`src/rtl/seq_divider.sv`:
```
// Sequential restoring divider: one quotient bit per clock behind a start/ready
// handshake, with a short path for a zero divisor.
module seq_divider #(
   parameter int WIDTH = 4
) (
   input  logic             clk_in,
   input  logic             rst_in,
   input  logic [WIDTH-1:0] dividend,
   input  logic [WIDTH-1:0] divisor,
   input  logic             start,
   output logic [WIDTH-1:0] quotient,
   output logic [WIDTH-1:0] remainder,
   output logic             ready,
   output logic             busy,
   output logic             div_by_zero
);

   localparam int CW = $clog2(WIDTH + 1);

   localparam logic [1:0] IDLE = 2'd0;
   localparam logic [1:0] RUN  = 2'd1;
   localparam logic [1:0] DONE = 2'd2;

   // Handshake: start is level-sampled only in IDLE; ready is a one-cycle
   // pulse in DONE marking quotient/remainder/div_by_zero as freshly valid.
   logic [1:0]       state;
   logic [WIDTH:0]   r;
   logic [WIDTH-1:0] q;
   logic [WIDTH-1:0] d;
   logic [CW-1:0]    cnt;

   logic [WIDTH:0]   t;
   logic             take;
   logic [WIDTH:0]   r_step;
   logic [WIDTH-1:0] q_step;

   always_comb begin
      t      = {r[WIDTH-1:0], q[WIDTH-1]};
      take   = (t >= {1'b0, d});
      r_step = take ? (t - {1'b0, d}) : t;
      q_step = {q[WIDTH-2:0], take};
   end

   assign busy = (state != IDLE);

   always_ff @(posedge clk_in or negedge rst_in) begin
      if (!rst_in) begin
         state       <= IDLE;
         r           <= '0;
         q           <= '0;
         d           <= '0;
         cnt         <= '0;
         quotient    <= '0;
         remainder   <= '0;
         ready       <= 1'b0;
         div_by_zero <= 1'b0;
      end else begin
         ready <= 1'b0;
         case (state)
            IDLE: begin
               if (start) begin
                  r   <= '0;
                  q   <= dividend;
                  d   <= divisor;
                  cnt <= CW'(WIDTH);
                  // A zero divisor skips RUN and reports straight away.
                  if (divisor == '0) begin
                     state       <= DONE;
                     quotient    <= '1;
                     remainder   <= dividend;
                     div_by_zero <= 1'b1;
                     ready       <= 1'b1;
                  end else begin
                     state <= RUN;
                  end
               end
            end
            RUN: begin
               r   <= r_step;
               q   <= q_step;
               cnt <= cnt - CW'(1);
               if (cnt == CW'(1)) begin
                  state       <= DONE;
                  quotient    <= q_step;
                  remainder   <= r_step[WIDTH-1:0];
                  div_by_zero <= 1'b0;
                  ready       <= 1'b1;
               end
            end
            DONE:    state <= IDLE;
            default: state <= IDLE;
         endcase
      end
   end

endmodule

```
`config.mk`:
```
export PLATFORM = asap7
export DESIGN_NAME = seq_divider
export DESIGN_NICKNAME = d
export VERILOG_FILES = /design/src/rtl/seq_divider.sv
export SDC_FILE = /design/constraint.sdc
export NUM_CORES = 1
export LEC_CHECK = 0
export ABC_AREA = 1
export BUFFER_PORTS_ARGS = -buffer_cell BUFx2_ASAP7_75t_R
export CAP_MARGIN = 20
export CORE_MARGIN = 2.5
export CORE_UTILIZATION = 58
export CORNER = BC
export CTS_CLUSTER_DIAMETER = 30
export DETAILED_ROUTE_END_ITERATION = 7
export GPL_ROUTABILITY_DRIVEN = 0
export PLACE_DENSITY = 0.81
export REMOVE_ABC_BUFFERS = 1
export SLEW_MARGIN = 20
export SYNTH_ARGS = -nofsm -noshare
export SYNTH_HDL_FRONTEND = slang
export SYNTH_SLANG_ARGS = --single-unit
```
`constraint.sdc`:
```
# times in ps, capacitances in fF
create_clock -name clk_in -period 230 [get_ports clk_in]
set_clock_uncertainty 20 [all_clocks]
set_input_delay 69 -clock clk_in [delete_from_list [all_inputs] [get_ports clk_in]]
set_output_delay 69 -clock clk_in [all_outputs]
set_load 5 [all_outputs]
```
`asap7_excerpts/config.mk`:
```
# Some lines of asap7/config.mk
# A value set with ?= is a default, which the design's own settings replace.
export DONT_USE_CELLS          = *x1p*_ASAP7* *xp*_ASAP7*
export DONT_USE_CELLS          += SDF* ICG*
export IO_PLACER_H             ?= M4
export IO_PLACER_V             ?= M5
export MIN_ROUTING_LAYER       ?= M2
export MIN_CLK_ROUTING_LAYER   ?= M4
export MAX_ROUTING_LAYER       ?= M7
```
`asap7_excerpts/tech.lef`:
```
# Some lines of asap7/lef/asap7_tech_1x_201209.lef
LAYER M1
  TYPE ROUTING ;
  DIRECTION VERTICAL ;
  PITCH 0.036 ;
  WIDTH 0.018 ;
END M1
LAYER M2
  TYPE ROUTING ;
  DIRECTION HORIZONTAL ;
  WIDTH 0.018 ;
  PITCH 0.045 0.036 ;
END M2
LAYER M3
  TYPE ROUTING ;
  DIRECTION VERTICAL ;
  PITCH 0.036 ;
  WIDTH 0.018 ;
END M3
LAYER M4
  TYPE ROUTING ;
  DIRECTION HORIZONTAL ;
  PITCH 0.048 ;
  WIDTH 0.024 ;
END M4
LAYER M5
  TYPE ROUTING ;
  DIRECTION VERTICAL ;
  PITCH 0.048 ;
  WIDTH 0.024 ;
END M5
LAYER M6
  TYPE ROUTING ;
  DIRECTION HORIZONTAL ;
  PITCH 0.064 ;
  WIDTH 0.032 ;
END M6
LAYER M7
  TYPE ROUTING ;
  DIRECTION VERTICAL ;
  PITCH 0.064 ;
  WIDTH 0.032 ;
  TYPE ROUTING ;
  DIRECTION VERTICAL ;
END M7
# Some lines of asap7/lef/asap7sc7p5t_28_R_1x_220121a.lef
SITE asap7sc7p5t
  CLASS CORE ;
  SIZE 0.054 BY 0.270 ;
END asap7sc7p5t
```
`asap7_excerpts/setRC.tcl`:
```
# Some lines of asap7/setRC.tcl
# Resistance in kohm and capacitance in fF, per um of wire. Final timing uses extracted values instead.
set_layer_rc -layer M2 -resistance 4.62311E-02 -capacitance 1.84542E-01
set_layer_rc -layer M3 -resistance 3.63251E-02 -capacitance 1.53955E-01
set_layer_rc -layer M4 -resistance 2.03083E-02 -capacitance 1.89434E-01
set_layer_rc -layer M5 -resistance 1.93005E-02 -capacitance 1.71593E-01
set_layer_rc -layer M6 -resistance 1.18619E-02 -capacitance 1.76146E-01
set_layer_rc -layer M7 -resistance 1.25311E-02 -capacitance 1.47030E-01
set_wire_rc -signal -resistance 3.23151E-02 -capacitance 1.73323E-01
set_wire_rc -clock -resistance 5.13971E-02 -capacitance 1.44549E-01
```
`asap7_excerpts/cells.lib`:
```
/* An excerpt, not the whole library; the values are those that the flow read. Cells: for some kinds
   of gate, the type with the most instances after synthesis (run 1). Some cells of the worst setup
   path after layout (run 1) are included. Delay tables are given for some arcs of that path, cut to
   the rows and columns near its slews and loads. Where several tables fit an arc's edges, the
   slowest sets its delay; tables that set no delay on this path are left out. The other tables are
   samples, cut to their first index points. All files have the units and conditions of the first.
   Everything else is left out. */
/* asap7/lib/NLDM/asap7sc7p5t_AO_RVT_FF_nldm_211120.lib.gz */
library (asap7sc7p5t_AO_RVT_FF_nldm_211120) {
  delay_model : table_lookup;
  capacitive_load_unit (1,ff);
  leakage_power_unit : "1pW";
  time_unit : "1ps";
  voltage_unit : "1V";
  nom_temperature : 0;
  nom_voltage : 0.77;
  operating_conditions (PVT_0P77V_0C) {
    process : 1;
    temperature : 0;
    voltage : 0.77;
  }
  lu_table_template (delay_template_7x7_x1) {
    variable_1 : input_net_transition;
    variable_2 : total_output_net_capacitance;
  }
  cell (AOI21x1_ASAP7_75t_R) {
    area : 0.11664;
    pin (Y) {
      direction : output;
      function : "(!A1 * !B) + (!A2 * !B)";
      max_capacitance : 23.04;
      timing () {
        related_pin : "B";
        timing_sense : negative_unate;
        timing_type : combinational;
        when : "(A1 * !A2)";
        cell_rise (delay_template_7x7_x1) {
          index_1 ("5, 10");
          index_2 ("0.72, 1.44, 2.88");
          values ( \
            "7.57425, 9.47029, 13.229", \
            "9.04459, 10.9626, 14.6989" \
          );
        }
      }
    }
    pin (A1) {
      direction : input;
      capacitance : 1.23979;
    }
    pin (A2) {
      direction : input;
      capacitance : 1.08977;
    }
    pin (B) {
      direction : input;
      capacitance : 1.24162;
    }
  }
}
/* asap7/lib/NLDM/asap7sc7p5t_INVBUF_RVT_FF_nldm_220122.lib.gz */
library (asap7sc7p5t_INVBUF_RVT_FF_nldm_211120) {
  lu_table_template (delay_template_7x7_x1) {
    variable_1 : input_net_transition;
    variable_2 : total_output_net_capacitance;
  }
  cell (BUFx3_ASAP7_75t_R) {
    area : 0.08748;
    pin (Y) {
      direction : output;
      function : "A";
      max_capacitance : 92.16;
      timing () {
        related_pin : "A";
        timing_sense : positive_unate;
        timing_type : combinational;
        cell_fall (delay_template_7x7_x1) {
          index_1 ("5, 10, 20, 40");
          index_2 ("1.44, 2.88, 5.76");
          values ( \
            "12.1753, 13.7857, 16.5021", \
            "13.7892, 15.4008, 18.1104", \
            "16.8735, 18.4813, 21.196", \
            "21.4569, 23.1935, 26.0286" \
          );
        }
      }
    }
    pin (A) {
      direction : input;
      capacitance : 0.693513;
    }
  }
  cell (INVx1_ASAP7_75t_R) {
    area : 0.04374;
    leakage_power () {
      value : 32.6162;
    }
    pin (Y) {
      direction : output;
      function : "!A";
      max_capacitance : 46.08;
    }
    pin (A) {
      direction : input;
      capacitance : 0.683716;
    }
  }
  cell (INVx2_ASAP7_75t_R) {
    area : 0.05832;
    pin (Y) {
      direction : output;
      function : "!A";
      max_capacitance : 92.16;
      timing () {
        related_pin : "A";
        timing_sense : negative_unate;
        timing_type : combinational;
        cell_rise (delay_template_7x7_x1) {
          index_1 ("5, 10, 20");
          index_2 ("1.44, 2.88, 5.76");
          values ( \
            "4.89116, 6.83512, 10.7036", \
            "6.27745, 8.52927, 12.3304", \
            "8.25895, 11.2629, 15.8389" \
          );
        }
      }
    }
    pin (A) {
      direction : input;
      capacitance : 1.32045;
    }
  }
}
/* asap7/lib/NLDM/asap7sc7p5t_SIMPLE_RVT_FF_nldm_211120.lib.gz */
library (asap7sc7p5t_SIMPLE_RVT_FF_nldm_250407) {
  lu_table_template (delay_template_7x7) {
    variable_1 : input_net_transition;
    variable_2 : total_output_net_capacitance;
  }
  power_lut_template (power_template_7x7) {
    variable_1 : input_transition_time;
    variable_2 : total_output_net_capacitance;
  }
  cell (AND2x2_ASAP7_75t_R) {
    area : 0.08748;
    pin (Y) {
      direction : output;
      function : "(A * B)";
      max_capacitance : 92.16;
      timing () {
        related_pin : "A";
        timing_sense : positive_unate;
        timing_type : combinational;
        cell_fall (delay_template_7x7) {
          index_1 ("20, 40, 80");
          index_2 ("1.44, 2.88, 5.76");
          values ( \
            "19.8157, 22.0731, 25.917", \
            "25.0816, 27.4386, 31.3662", \
            "32.54, 35.0937, 39.1746" \
          );
        }
      }
    }
    pin (A) {
      direction : input;
      capacitance : 0.565527;
    }
    pin (B) {
      direction : input;
      capacitance : 0.577011;
    }
  }
  cell (NAND2x2_ASAP7_75t_R) {
    area : 0.1458;
    pin (Y) {
      direction : output;
      function : "(!A) + (!B)";
      max_capacitance : 92.16;
      timing () {
        related_pin : "A";
        timing_sense : negative_unate;
        timing_type : combinational;
        cell_fall (delay_template_7x7) {
          index_1 ("20, 40");
          index_2 ("5.76, 11.52, 23.04, 46.08");
          values ( \
            "12.9205, 19.0294, 30.757, 54.0853", \
            "15.4334, 22.4071, 34.7201, 58.1157" \
          );
        }
      }
    }
    pin (A) {
      direction : input;
      capacitance : 2.09909;
    }
    pin (B) {
      direction : input;
      capacitance : 2.22176;
    }
  }
  cell (NOR2x1_ASAP7_75t_R) {
    area : 0.08748;
    cell_leakage_power : 45.8729;
    leakage_power () {
      value : 45.8729;
    }
    pin (Y) {
      direction : output;
      function : "(!A * !B)";
      max_capacitance : 46.08;
      internal_power () {
        related_pin : "B";
        rise_power (power_template_7x7) {
          index_1 ("5, 10");
          index_2 ("0.72, 1.44, 2.88");
          values ( \
            "0.582777, 0.596245, 0.607077", \
            "0.567803, 0.578972, 0.593691" \
          );
        }
      }
    }
    pin (A) {
      direction : input;
      capacitance : 1.08944;
    }
    pin (B) {
      direction : input;
      capacitance : 1.10419;
    }
  }
}
/* asap7/lib/NLDM/asap7sc7p5t_SEQ_RVT_FF_nldm_220123.lib */
library (asap7sc7p5t_SEQ_RVT_FF_nldm_220123) {
  lu_table_template (delay_template_7x7) {
    variable_1 : input_net_transition;
    variable_2 : total_output_net_capacitance;
  }
  power_lut_template (passive_power_template_7x1) {
    variable_1 : input_transition_time;
  }
  cell (DFFASRHQNx1_ASAP7_75t_R) {
    area : 0.37908;
    leakage_power () {
      value : 190.671;
    }
    pin (QN) {
      direction : output;
      function : "IQN";
      max_capacitance : 46.08;
      timing () {
        related_pin : "CLK";
        timing_sense : non_unate;
        timing_type : rising_edge;
        cell_fall (delay_template_7x7) {
          index_1 ("20, 40");
          index_2 ("1.44, 2.88, 5.76");
          values ( \
            "44.7739, 51.0991, 60.73", \
            "48.9207, 55.2367, 64.8754" \
          );
        }
      }
    }
    pin (CLK) {
      direction : input;
      capacitance : 0.503152;
      internal_power () {
        when : "(!D * !RESETN * !SETN * !QN)";
        rise_power (passive_power_template_7x1) {
          index_1 ("5, 10");
          values ( \
            "0.3345, 0.32966" \
          );
        }
      }
    }
    pin (D) {
      direction : input;
      capacitance : 0.623429;
    }
    pin (RESETN) {
      direction : input;
      capacitance : 0.802909;
    }
    pin (SETN) {
      direction : input;
      capacitance : 1.16446;
    }
    ff (IQN,IQNN) {
      clear : "!SETN";
      clocked_on : "CLK";
      next_state : "!D";
      preset : "!RESETN";
    }
  }
}
```
## Cells and area after synthesis (run 1), for the excerpt's cell types

Instances and area:

| cell type | number | area (µm²) |
|---|---|---|
| INVx1 | 31 | 1.356 |
| DFFASRHQNx1 | 27 | 10.235 |
| NOR2x1 | 23 | 2.012 |
| AND2x2 | 10 | 0.875 |
| AOI21x1 | 8 | 0.933 |
| NAND2x2 | 4 | 0.583 |
| INVx2 | 4 | 0.233 |
| BUFx3 | 1 | 0.087 |
| types not in the excerpt (18) | 60 | 6.561 |
| total | 168 | 22.876 |

## Cell delays on the worst setup path of the routed design (run 1)

With extracted wires. A load is pins plus wire; the timer also models wire resistance, so a delay can differ from the table's value at that load.

| start of the path | value |
|---|---|
| path kind | register to register |
| launch clock arrival | 39.0 ps |

Arcs:

| cell type | timing arc | edge in and out | input wire delay (ps) | input slew (ps) | load capacitance (fF) | cell delay (ps) | arrival at the output (ps) |
|---|---|---|---|---|---|---|---|
| DFFASRHQNx1 | CLK->QN | rise->fall | 0.0 | 36.4 | 1.56 | 48.7 | 87.7 |
| BUFx3 | A->Y | fall->fall | 0.1 | 19.8 | 1.22 | 16.5 | 104.3 |
| BUFx3 | A->Y | fall->fall | 0.2 | 5.9 | 3.15 | 14.1 | 118.6 |
| INVx2 | A->Y | fall->rise | 0.5 | 9.0 | 5.73 | 11.7 | 130.8 |
| NOR2x2 | B->Y | rise->fall | 0.4 | 19.6 | 5.15 | 14.5 | 145.8 |
| AOI22x1 | A2->Y | fall->rise | 0.3 | 19.1 | 4.88 | 23.3 | 169.4 |
| NAND2x2 | A->Y | rise->fall | 0.3 | 36.5 | 14.02 | 22.9 | 192.6 |
| AND2x2 | A->Y | fall->fall | 3.2 | 41.2 | 1.28 | 25.0 | 220.8 |
| AOI21x1 | B->Y | fall->rise | 0.1 | 7.9 | 0.79 | 8.6 | 229.5 |

| at the end point | value |
|---|---|
| arrival | 229.6 ps |
| required time | 234.2 ps |
| setup slack | 4.6 ps |

==> results of run 1 <==
final timing paths:
path,from,endpoint,slack (ps),cells after the start
min in group clk_in,q[1],quotient[2],17,1
min reg2reg,q[1],quotient[2],17,1
min,rst_in,quotient[3],17,1
max reg2reg,state[1],remainder[3],5,8
max in group asynchronous,rst_in,d[0],152,1
max,state[1],remainder[3],5,8
worst max-delay path, stage by stage (launching register included):
cell and delay (ps):
DFFASRHQNx1 49, BUFx3 17, BUFx3 14, INVx2 12
NOR2x2 15, AOI22x1 23, NAND2x2 23, AND2x2 25
AOI21x1 9
layout by cell type (no fill, tap or decap), types with 2 or more instances in the layout:
master       instances
NAND2x1              2
DFFASRHQNx1         27
TIEHIx1             27
AND3x1               4
NOR2x1              23
NAND2x2              4
AOI22x1              4
INVx2                4
BUFx3                6
OA21x2               6
OAI21x1             11
AOI21x1              8
BUFx2               23
AND2x2              10
INVx1               31
XOR2x2               3
AO21x1              15
OR3x1                2
Yosys cell counts:
cell type,count
NOR2x2,1
INVx3,1
OA211x2,1
AOI22x1,4
AO21x1,15
NAND2x2,4
NOR2x1,23
INVx2,4
AOI21x1,8
TIEHIx1,1
AO32x1,1
BUFx3,1
OR3x1,2
XNOR2x2,1
NAND2x1,2
AND3x1,4
INVx1,31
OAI21x1,11
DFFASRHQNx1,27
FAx1,1
BUFx6f,3
OAI22x1,1
BUFx2,2
XOR2x2,3
OA21x2,6
AND2x2,10
cells by family after synthesis:
logic type,Yosys count
other,1
buffers and inverters,42
flip-flops,27
XOR/XNOR,4
AO/OA/AOI/OAI,47
adder cells (fa/ha/maj),1
AND/OR/NAND/NOR,46
routing by layer:
layer  wire length (µm)  GRT usage [%]  up-vias  share of wire, %
M6                    0              0        0                 0
M4                   39           1.67       12                10
M5                    9          0.787        0               2.3
M1                    -              -      594                 -
M7                    0              0        -                 0
M3                  193           7.93       73                50
M2                  144           8.06      777                37
through the flow:
stage | hold slack, ps | util, %
finish | 17.3 | 73.4
global placement | 18.7 | 71.5
global route | 16.3 | 73.4
detailed placement | 17.9 | 71.5
CTS | 17.2 | 72.9
floorplan | 17.0 | -
cell type report:
cell class              instances  area [µm²]  share of cell area, %
repair buffers                 27        2.13                   7.86
well taps                      44        1.28                   4.74
clock inverters                 1       0.102                  0.377
multi-input cells              98        10.3                   37.9
inverters                      36        1.66                   6.14
clock buffers                   3       0.219                  0.808
tie cells                      27        1.18                   4.36
flip-flops and latches         27        10.2                   37.8
power by group through the flow:
stage                     Clock, mW  Sequential (mW)  Combinational (mW)
after floorplan                   0            0.390               0.641
after CTS                    0.0794            0.385               0.772
after detailed placement          0            0.400               0.752
after global placement            0            0.399               0.740
after global routing         0.0837            0.392               0.816
final                        0.0779            0.385               0.780
sequential cells by signal, indices dropped and copies added, names as in the netlist:
name / count
cnt: 3
d: 4
div_by_zero: 1
q: 4
quotient: 4
r: 4
ready: 1
remainder: 4
state: 2
timing repair:
action	in CTS	in global routing
pin swaps	0	1
endpoints found under the setup margin	1	1
gates resized for setup	0	1
hold buffers	0	0
setup buffers	2	2
cloned	0	0
==> metrics.sh, run 1 <==
RESULT_OF_THE_RUN='finished clean'
ENDPOINT_KIND='flop'
POST_SYNTH_INSTANCE_AREA_UM2=22.9
DRT_ITER0_DRC=19
CRIT_FANOUT=14
POSTROUTEANTENNANETS=0
REPORT.FINAL.SLEW_VIOL_COUNT=0
SETUP_TOTAL_NEGATIVE_SLACK_PS=0
NUMBER_OF_CELLS_IN_THE_FINISHED_LAYOUT_APART_FROM_FILLERS=263
SYN-MEAN-INSTANCE-AREA_UM2=0.136
GLOBAL_ROUTE.OVERFLOW_TOTAL=0
DPL.HPWL_UM=317
SYNTH_FA_HA_AREA_SHARE_PCT=0.892
CLOCK_POWER_SHARE_PCT=6.3
SYNTH_TOP_AREA_CELL='DFFASRHQNx1'
POST-ROUTE-PERIOD-UTIL_PCT=98.0
DIE_AREA_UM2=127
FLOORPLAN.DIE.HEIGHT_UM=11.3
MAXIMUM_CAPACITANCE_VIOLATIONS=0
FINAL-HOLD-VIOLATION-COUNT=0
ANTENNA-DIODE-COUNT=0
MAX-SLEW-MARGIN-REL_PCT=73.6
TIGHTEST_SLEW_PS=84.4
CLKSINKCOUNT=27
SETUP-VIOLATIONS-FINAL=0
SYNTH.DISTINCT_CELLS=26
POWER.SWITCHING_mW=0.588
CLOCK_LATENCY_PS=39
PLACEMENT_ROWS=22
CLK_PIN_SLEW_PS=36
STATIC-LEAKAGE-POWER_nW=12.4
CTS_MADE_BUFFERS=3
NETLIST_TOP_CELLS_AREA='DFFASRHQNx1, NOR2x1, INVx1, AO21x1, OAI21x1'
CRIT_PATH_START_KIND='flop'
POST_ROUTE_CELL_AREA_UM2=27.1
PWR_DENSITY_CELL_nW_PER_UM2=45900
GRT_START_MAX_NET_PINS=28
SYNTH-COMPOUND-AREA-SHARE_PCT=22.3
CTS_TREE='built'
NETLIST.AREA_LEADER.SHARE_PCT=44.7
DRT_WL_TOTAL_UM=387
INTERNAL-POWER_mW=0.654
PLACEABLECOREAREA_UM2=36.9
VIAS_IN_THE_FIRST_GLOBAL_ROUTE=1386
POWER.IR.VDD_WORST_mV=11.5
PATH_CLASS='flop to flop'
WIRE_LENGTH_OF_THE_FIRST_GLOBAL_ROUTING_PASS_UM=635
SYNTH_SIMPLE_GATE_AREA_SHARE_PCT=18.9
FILLERINSTANCES=206
FINAL.SETUP.WORST_SLACK_PS=4.61
FMAX_GHz=4.44
NUM_VIAS=1456
DRIVE_GT1_SHARE_PCT=28.3
CTS-ROOT-TO-SINK-BUFFERS=2
YOSYS_REGISTER_BITS=27
CLOCK_TREE.ROOT_CELL='BUFx2'
DETAILEDPLACE.WORSTSLACK_PS=11.6
CTS_HTREE_LEVELS=1
TOTAL_POWER_mW=1.24
PORT_BUFFERS=21
PWR-SHARE-SEQ_PCT=31.0
P_SW_SHARE_PCT=47.3
AREA_DELTA_SYNTH_FINAL_PCT=18.4
REMAINING_DRC_ERRORS=0
SYNTH_COMB_AREA_LEADER='compound AO/OA/AOI/OAI gates'
SYNTH-SEQ-AREA-SHARE_PCT=44.7
NETLIST_INSTANCES=168
XOR_XNOR_PORTION_OF_THE_SYNTHESIZED_CELL_AREA_PCT=2.80
PERIOD_MINUS_SLACK_PS=225
TRACK_USAGE_PCT=3.83
POWER.SHARE.COMBINATIONAL_PCT=62.8
DRT_FIRST_PASS_ITERS=2
ARRIVAL_PS=230
DIE-WIDTH_UM=11.3
NUMBER_OF_NETS_IN_THE_FINAL_LAYOUT=232
DRT-WIRELENGTH-PER-CELL_UM=1.47
YS.WARNINGS.COUNT=1
CP_DATA_REQUIRED_TIME_PS=234
DESIGN.PORTCOUNT=22
VIA_PER_INST=5.54
INITIAL_CORE_UTILIZATION_PCT=62.0
WORSTHOLDPATHTYPE='primary input to async pin'
PLACE_AREA_UM2=26.4
DPL.CELL_COUNT=255
No activity file was read; power rests on OpenSTA's default activity.
==> inputs of run 2 (changes only) <==
--- a/config.mk
+++ b/config.mk
@@ -5,16 +5,15 @@
 export SDC_FILE = /design/constraint.sdc
 export NUM_CORES = 1
 export LEC_CHECK = 0
-export ABC_AREA = 1
 export BUFFER_PORTS_ARGS = -buffer_cell BUFx2_ASAP7_75t_R
 export CAP_MARGIN = 20
 export CORE_MARGIN = 2.5
-export CORE_UTILIZATION = 58
+export CORE_UTILIZATION = 52
 export CORNER = BC
 export CTS_CLUSTER_DIAMETER = 30
 export DETAILED_ROUTE_END_ITERATION = 7
 export GPL_ROUTABILITY_DRIVEN = 0
-export PLACE_DENSITY = 0.81
+export PLACE_DENSITY = 0.74
 export REMOVE_ABC_BUFFERS = 1
 export SLEW_MARGIN = 20
 export SYNTH_ARGS = -nofsm -noshare
==> metrics.sh, run 2 <==
RESULT_OF_THE_RUN='finished clean'
CLOCK_LATENCY_PS=39  # about the same
DRT_FIRST_PASS_ITERS=3  # +1
GRT_START_MAX_NET_PINS=28  # unchanged
CTS-ROOT-TO-SINK-BUFFERS=2  # unchanged
YOSYS_REGISTER_BITS=27  # unchanged
SYNTH_TOP_AREA_CELL='DFFASRHQNx1'
CLK_PIN_SLEW_PS=36  # about the same
CRIT_SLOWEST_CELL='DFFASRHQNx1'
AREA_DELTA_SYNTH_FINAL_PCT=17.4
WORSTHOLDPATHTYPE='primary input to async pin'
FINAL.SETUP.WORST_SLACK_PS=6.75  # +2.14 ps
YS.WARNINGS.COUNT=1  # unchanged
SYNTH-MAIN-FF-CELL='DFFASRHQNx1'
TOTAL_POWER_mW=1.22  # -1.8%
CLOCK_TREE.ROOT_CELL='BUFx2'
FILLERINSTANCES=210  # +1.9%
DRT_ITER0_DRC=34  # +15
VIAS_IN_THE_FIRST_GLOBAL_ROUTE=1489  # +7.4%
SETUP-VIOLATIONS-FINAL=0  # unchanged
POSTROUTEANTENNANETS=0  # unchanged
SYNTH_MOST_COMMON_CELL='DFFASRHQNx1'
VIA_PER_INST=6.46  # +17%
CRITICAL_PATH.N_BUFFERS_INVERTERS=1  # -2
POST_SYNTH_INSTANCE_AREA_UM2=23.1  # +0.76%
DETAILEDPLACE.WORSTSLACK_PS=11.0  # -0.647 ps
NETLIST_TOP_CELLS_AREA='DFFASRHQNx1, AO21x1, AND3x1, INVx1, OA21x2'
CPLARGESTDELAYFAMILY='XOR/XNOR gates'
DESIGN.PORTCOUNT=22  # unchanged
WIRE_LENGTH_OF_THE_FIRST_GLOBAL_ROUTING_PASS_UM=726  # +14%
ENDPOINT_KIND='flop'
NUM_VIAS=1590  # +9.2%
ANTENNA-DIODE-COUNT=0  # unchanged
NETLIST_INSTANCES=149  # -11%
CTS_TREE='built'
SYNTH.DISTINCT_CELLS=34  # +31%
PLACEABLECOREAREA_UM2=40.9  # +11%
PORT_BUFFERS=21  # unchanged
FLOORPLAN.DIE.HEIGHT_UM=11.7  # +3.3%
WORST_CASE_REGISTER_TO_REGISTER_SETUP_SLACK_PS=7  # +2 ps
RSZ0062_AT_GRT='no'
FMAX_GHz=4.48  # +0.96%
NETLIST.AREA_LEADER.SHARE_PCT=44.4  # -0.34 points
RR_ENDPOINT='remainder[2]'
POWER.IR.VDD_WORST_mV=11.1  # -3.8%
REPORT.FINAL.SLEW_VIOL_COUNT=0  # unchanged
SYN-MEAN-INSTANCE-AREA_UM2=0.155  # +14%
CTS_MADE_BUFFERS=3  # unchanged
PATH_CLASS='flop to flop'
DPL.HPWL_UM=363  # +15%
MOSTFREQUENTLAYOUTCELLS='DFFASRHQNx1, TIEHIx1, BUFx2'
SYNTH_COMMON_CELLS='DFFASRHQNx1, INVx1, AO21x1, AND3x1, OA21x2'
FINAL_CORE_DENSITY_PCT=66.1  # -7.3 points
STATIC-LEAKAGE-POWER_nW=12.3  # -0.79%
DRT-WIRELENGTH-PER-CELL_UM=1.83  # +24%
REMAINING_DRC_ERRORS=0  # unchanged
INITIAL_CORE_UTILIZATION_PCT=56.3  # -5.7 points
PERIOD_MINUS_SLACK_PS=223  # -2.14 ps
DRT_WL_TOTAL_UM=450  # +16%
DRIVE_GT1_SHARE_PCT=33.0  # +4.7 points
TIMING.REG2REG.WORST_PATH_DEPTH=7  # -1
CRITICAL_PATH_S_LARGEST_STAGE_DELAY_PS=52  # +3 ps
MAX-SLEW-MARGIN-REL_PCT=71.9  # -1.8 points
TRACK_USAGE_PCT=4.06  # +0.23 points
POST-ROUTE-PERIOD-UTIL_PCT=97.1  # -0.93 points
CRIT_FANOUT=4  # -10
CRIT_PATH_CELL_TRACE='INVx1, NAND2x1, FAx1, XOR2x2, XNOR2x2, AOI211x1, OA33x2'
NUMBER_OF_NETS_IN_THE_FINAL_LAYOUT=213  # -8.2%
TIGHTEST_SLEW_PS=90.0  # +5.66 ps
MAXIMUM_CAPACITANCE_VIOLATIONS=0  # unchanged
FINAL-HOLD-VIOLATION-COUNT=0  # unchanged
PLACEMENT_ROWS=23  # +4.5%
GLOBAL_ROUTE.OVERFLOW_TOTAL=0  # unchanged
CTS_HTREE_LEVELS=1  # unchanged
REG2REG_FROM='d[0]'
SETUP_TOTAL_NEGATIVE_SLACK_PS=0  # unchanged
PWR_DENSITY_CELL_nW_PER_UM2=45100  # -1.8%
DIE-WIDTH_UM=11.7  # +3.3%
SYNTH-SEQ-AREA-SHARE_PCT=44.4  # -0.34 points
HOLD_WS_PS=16.3  # -0.996 ps
CRIT_PATH_START_KIND='flop'
CLKSINKCOUNT=27  # unchanged
SYNTH-ASYNC-RESET-RATIO_PCT=100  # unchanged
DIE_AREA_UM2=136  # +6.8%
CP_DATA_REQUIRED_TIME_PS=239  # +4 ps
ARRIVAL_PS=232  # +2 ps
-- run 2: changes by cell type in the layout (fill, tap and decap cells not counted), moves of 4 or more --
cell / before / now
AND2x2: 10 / 5
AND3x1: 4 / 11
AOI21x1: 8 / 3
INVx1: 31 / 21
NAND2x1: 2 / 7
NAND2x2: 4 / 0
NOR2x1: 23 / 3
OA33x2: 0 / 4
OAI21x1: 11 / 2
OAI22x1: 1 / 5
-- run 2: logic make-up (layout without fill, tap and decap cells) --
logic type      Yosys count  in the layout  share of synthesized area (%)
simple gates             35             35                           14.7
fa+ha+maj                 1              1                          0.886
buf+inv                  31             56                           8.86
compound gates           50             50                           28.1
other cells               1             27                          0.190
xor+xnor                  4              4                           2.78
flops                    27             27                           44.4
-- run 2: per-layer routing --
layer | vias to the layer above | GRT usage [%] | routed length [µm]
M7 | - | 0 | 0
M6 | 0 | 0 | 0
M5 | 0 | 1.23 | 19
M4 | 19 | 1.76 | 55
M3 | 100 | 8.39 | 228
M2 | 876 | 8.27 | 147
M1 | 595 | - | -
-- run 2: timing repair --
item / CTS / global route
gates resized for setup: 0 / 0
setup buffers: 1 / 0
hold buffers: 0 / 0
endpoints found under the setup margin: 1 / 0
-- run 2: how the worst max path moves through the flow --
stage	slack, ps	depth (start not counted)	startpoint	end
global route	1	7	d[0]	remainder[2]
detailed placement	11	7	d[0]	remainder[2]
global placement	14	6	divisor[1]	remainder[0]
finish	7	7	d[0]	remainder[2]
CTS	8	7	d[0]	remainder[2]
floorplan	12	4	state[1]	remainder[0]
-- run 2: through the flow --
stage / std cells / cell area [µm²]
2_1_floorplan: 168 / 23.3
3_3_place_gp: 241 / 26.7
3_5_place_dp: 241 / 26.7
4_1_cts: 246 / 27.1
5_1_grt: 246 / 27.1
6_report: 246 / 27.1
-- run 2: final cells by class --
class / instances / area, µm² / area share (%)
Clock buffer: 3 / 0.219 / 0.808
Tie cell: 27 / 1.18 / 4.36
Tap cell: 46 / 1.34 / 4.96
Sequential cell: 27 / 10.2 / 37.8
Multi-Input combinational cell: 90 / 10.7 / 39.7
Timing Repair Buffer: 28 / 2.14 / 7.92
Inverter: 24 / 1.12 / 4.15
Clock inverter: 1 / 0.0875 / 0.323
-- run 2: report_power, final --
part	switching (mW)	total (mW)	internal, mW
Sequential	0.0883	0.390	0.302
Combinational	0.398	0.751	0.353
Clock	0.0569	0.0780	0.0211
==> inputs of run 3 (changes only) <==
--- a/config.mk
+++ b/config.mk
@@ -5,6 +5,7 @@
 export SDC_FILE = /design/constraint.sdc
 export NUM_CORES = 1
 export LEC_CHECK = 0
+export ABC_AREA = 1
 export BUFFER_PORTS_ARGS = -buffer_cell BUFx2_ASAP7_75t_R
 export CAP_MARGIN = 20
 export CORE_MARGIN = 2.5
==> metrics.sh, run 3 (same netlist as run 1, synthesis figures left out) <==
PLACEMENT_ROWS=23  # unchanged
CTS_HTREE_LEVELS=1  # unchanged
CLK_PIN_SLEW_PS=34  # -2 ps
NUMBER_OF_CELLS_IN_THE_FINISHED_LAYOUT_APART_FROM_FILLERS=264  # +7.3%
FILLERINSTANCES=239  # +14%
TRACK_USAGE_PCT=3.77  # -0.29 points
PLACEABLECOREAREA_UM2=40.9  # unchanged
PORT_BUFFERS=21  # unchanged
DIE_AREA_UM2=135  # -0.43%
WIRE_LENGTH_OF_THE_FIRST_GLOBAL_ROUTING_PASS_UM=662  # -8.8%
GLOBAL_ROUTE.OVERFLOW_TOTAL=0  # unchanged
DPL.CELL_COUNT=257  # +6.6%
POST-ROUTE-PERIOD-UTIL_PCT=97.6  # +0.54 points
FLOORPLAN.DIE.HEIGHT_UM=11.6  # -0.21%
TIGHTEST_SLEW_PS=86.1  # -3.91 ps
FINAL-HOLD-VIOLATION-COUNT=0  # unchanged
CTS-ROOT-TO-SINK-BUFFERS=2  # unchanged
AREA_DELTA_SYNTH_FINAL_PCT=18.5
ENDPOINT_KIND='output pin'
CTS_TREE='built'
REPORT.FINAL.SLEW_VIOL_COUNT=0  # unchanged
MAX-SLEW-MARGIN-REL_PCT=73.1  # +1.2 points
PATH_CLASS='flop to output pin'
LAYOUT.AREA.SEQ_UM2=10.2  # unchanged
MAXIMUM_CAPACITANCE_VIOLATIONS=0  # unchanged
POWER.IR.VDD_WORST_mV=14.0  # +26%
PLACE_AREA_UM2=26.4  # -1.0%
DRT-WIRELENGTH-PER-CELL_UM=1.52  # -17%
DRT_FIRST_PASS_ITERS=3  # unchanged
CRIT_PATH_START_KIND='flop'
DIE-WIDTH_UM=11.6  # -0.21%
ARRIVAL_PS=135  # -96 ps
CLOCK_TREE.ROOT_CELL='BUFx2'
DRT_WL_TOTAL_UM=402  # -11%
DRIVE_GT1_SHARE_PCT=28.0  # -5.0 points
CRIT_FANOUT=3  # -1
PWR_DENSITY_CELL_nW_PER_UM2=46400  # +2.9%
GRT_START_MAX_NET_PINS=28  # unchanged
SETUP-VIOLATIONS-FINAL=0  # unchanged
DESIGN.PORTCOUNT=22  # unchanged
INITIAL_CORE_UTILIZATION_PCT=55.9  # -0.43 points
PERIOD_MINUS_SLACK_PS=224  # +1.23 ps
HOLD_WS_PS=18.0  # +1.68 ps
NUM_VIAS=1487  # -6.5%
ANTENNA-DIODE-COUNT=0  # unchanged
RESULT_OF_THE_RUN='finished clean'
VIAS_IN_THE_FIRST_GLOBAL_ROUTE=1435  # -3.6%
CLKSINKCOUNT=27  # unchanged
WORSTHOLDPATHTYPE='flop to flop'
CTS_MADE_BUFFERS=3  # unchanged
NUMBER_OF_NETS_IN_THE_FINAL_LAYOUT=231  # +8.5%
STATIC-LEAKAGE-POWER_nW=12.3  # +0.62%
POSTROUTEANTENNANETS=0  # unchanged
CLOCK_LATENCY_PS=38  # about the same
DPL.HPWL_UM=334  # -7.9%
CP_DATA_REQUIRED_TIME_PS=141  # -98 ps
FINAL_COMMON_CELL='INVx1'
MULTIINPUTGATEAREA_UM2=10.3  # -4.3%
FMAX_GHz=4.45  # -0.55%
POST_ROUTE_CELL_AREA_UM2=27.1  # +0.22%
REMAINING_DRC_ERRORS=0  # unchanged
MOSTFREQUENTLAYOUTCELLS='INVx1, DFFASRHQNx1, TIEHIx1'
VIA_PER_INST=5.63  # -13%
DRT_ITER0_DRC=25  # -26%
==> run 3: where the power goes <==
| part | switching (mW) | total [mW] | internal, mW | leakage, nW |
|---|---|---|---|---|
| combinational | 0.444 | 0.770 | 0.327 | 8.85 |
| sequential | 0.0878 | 0.387 | 0.299 | 3.13 |
| clock | 0.0533 | 0.101 | 0.0476 | 0.359 |
| total | 0.585 | 1.26 | 0.673 | 12.3 |
==> run 3: layout make-up <==
type	count	share of cell area (%)
Inverter	36	6.13
Clock buffer	4	1.67
Tap cell	46	4.95
Tie cell	27	4.35
Multi-Input combinational cell	98	37.8
Timing Repair Buffer	26	7.31
Sequential cell	27	37.7
==> run 3: path summary, 6_finish.rpt <==
path                                from           end  slack (ps)  depth (start not counted)
worst max-delay path            state[0]          busy           6                          3
worst min-delay path                q[0]   quotient[1]          18                          1
worst max register to register  state[0]  remainder[3]          20                          7
worst min register to register      q[0]   quotient[1]          18                          1
max in group asynchronous         rst_in          d[0]         150                          1
min in group asynchronous         rst_in        cnt[2]          18                          1
==> run 3: critical path, cell delays in order (launching register included) <==
cell and delay [ps]:
DFFASRHQNx1 49, AND2x2 22, INVx1 9, BUFx3 17
==> run 3: metrics by stage <==
step	power, mW	util [%]	setup WS [ps]	setup TNS [ps]
after CTS	1.26	66.0	2.57	0
after global placement	1.14	64.5	12.4	0
after detailed placement	1.15	64.5	10.4	0
final	1.26	66.3	5.51	0
after floorplan	1.03	-	23.2	0
after global routing	1.31	66.3	-0.789	-0.789
==> run 3: timing repair <==
action                                  4_1_cts  5_1_grt
hold buffers                                  0        0
gates resized for setup                       0        1
pin swaps                                     0        1
endpoints found under the setup margin        1        1
setup buffers                                 2        1
==> run 3: per-layer routing <==
layer | vias up | wire [µm] | GRT usage (%)
M3 | 60 | 194 | 7.38
M2 | 823 | 148 | 7.66
M4 | 11 | 43 | 1.91
M5 | 0 | 15 | 1.47
M7 | - | 0 | 0
M6 | 0 | 0 | 0
M1 | 593 | - | -
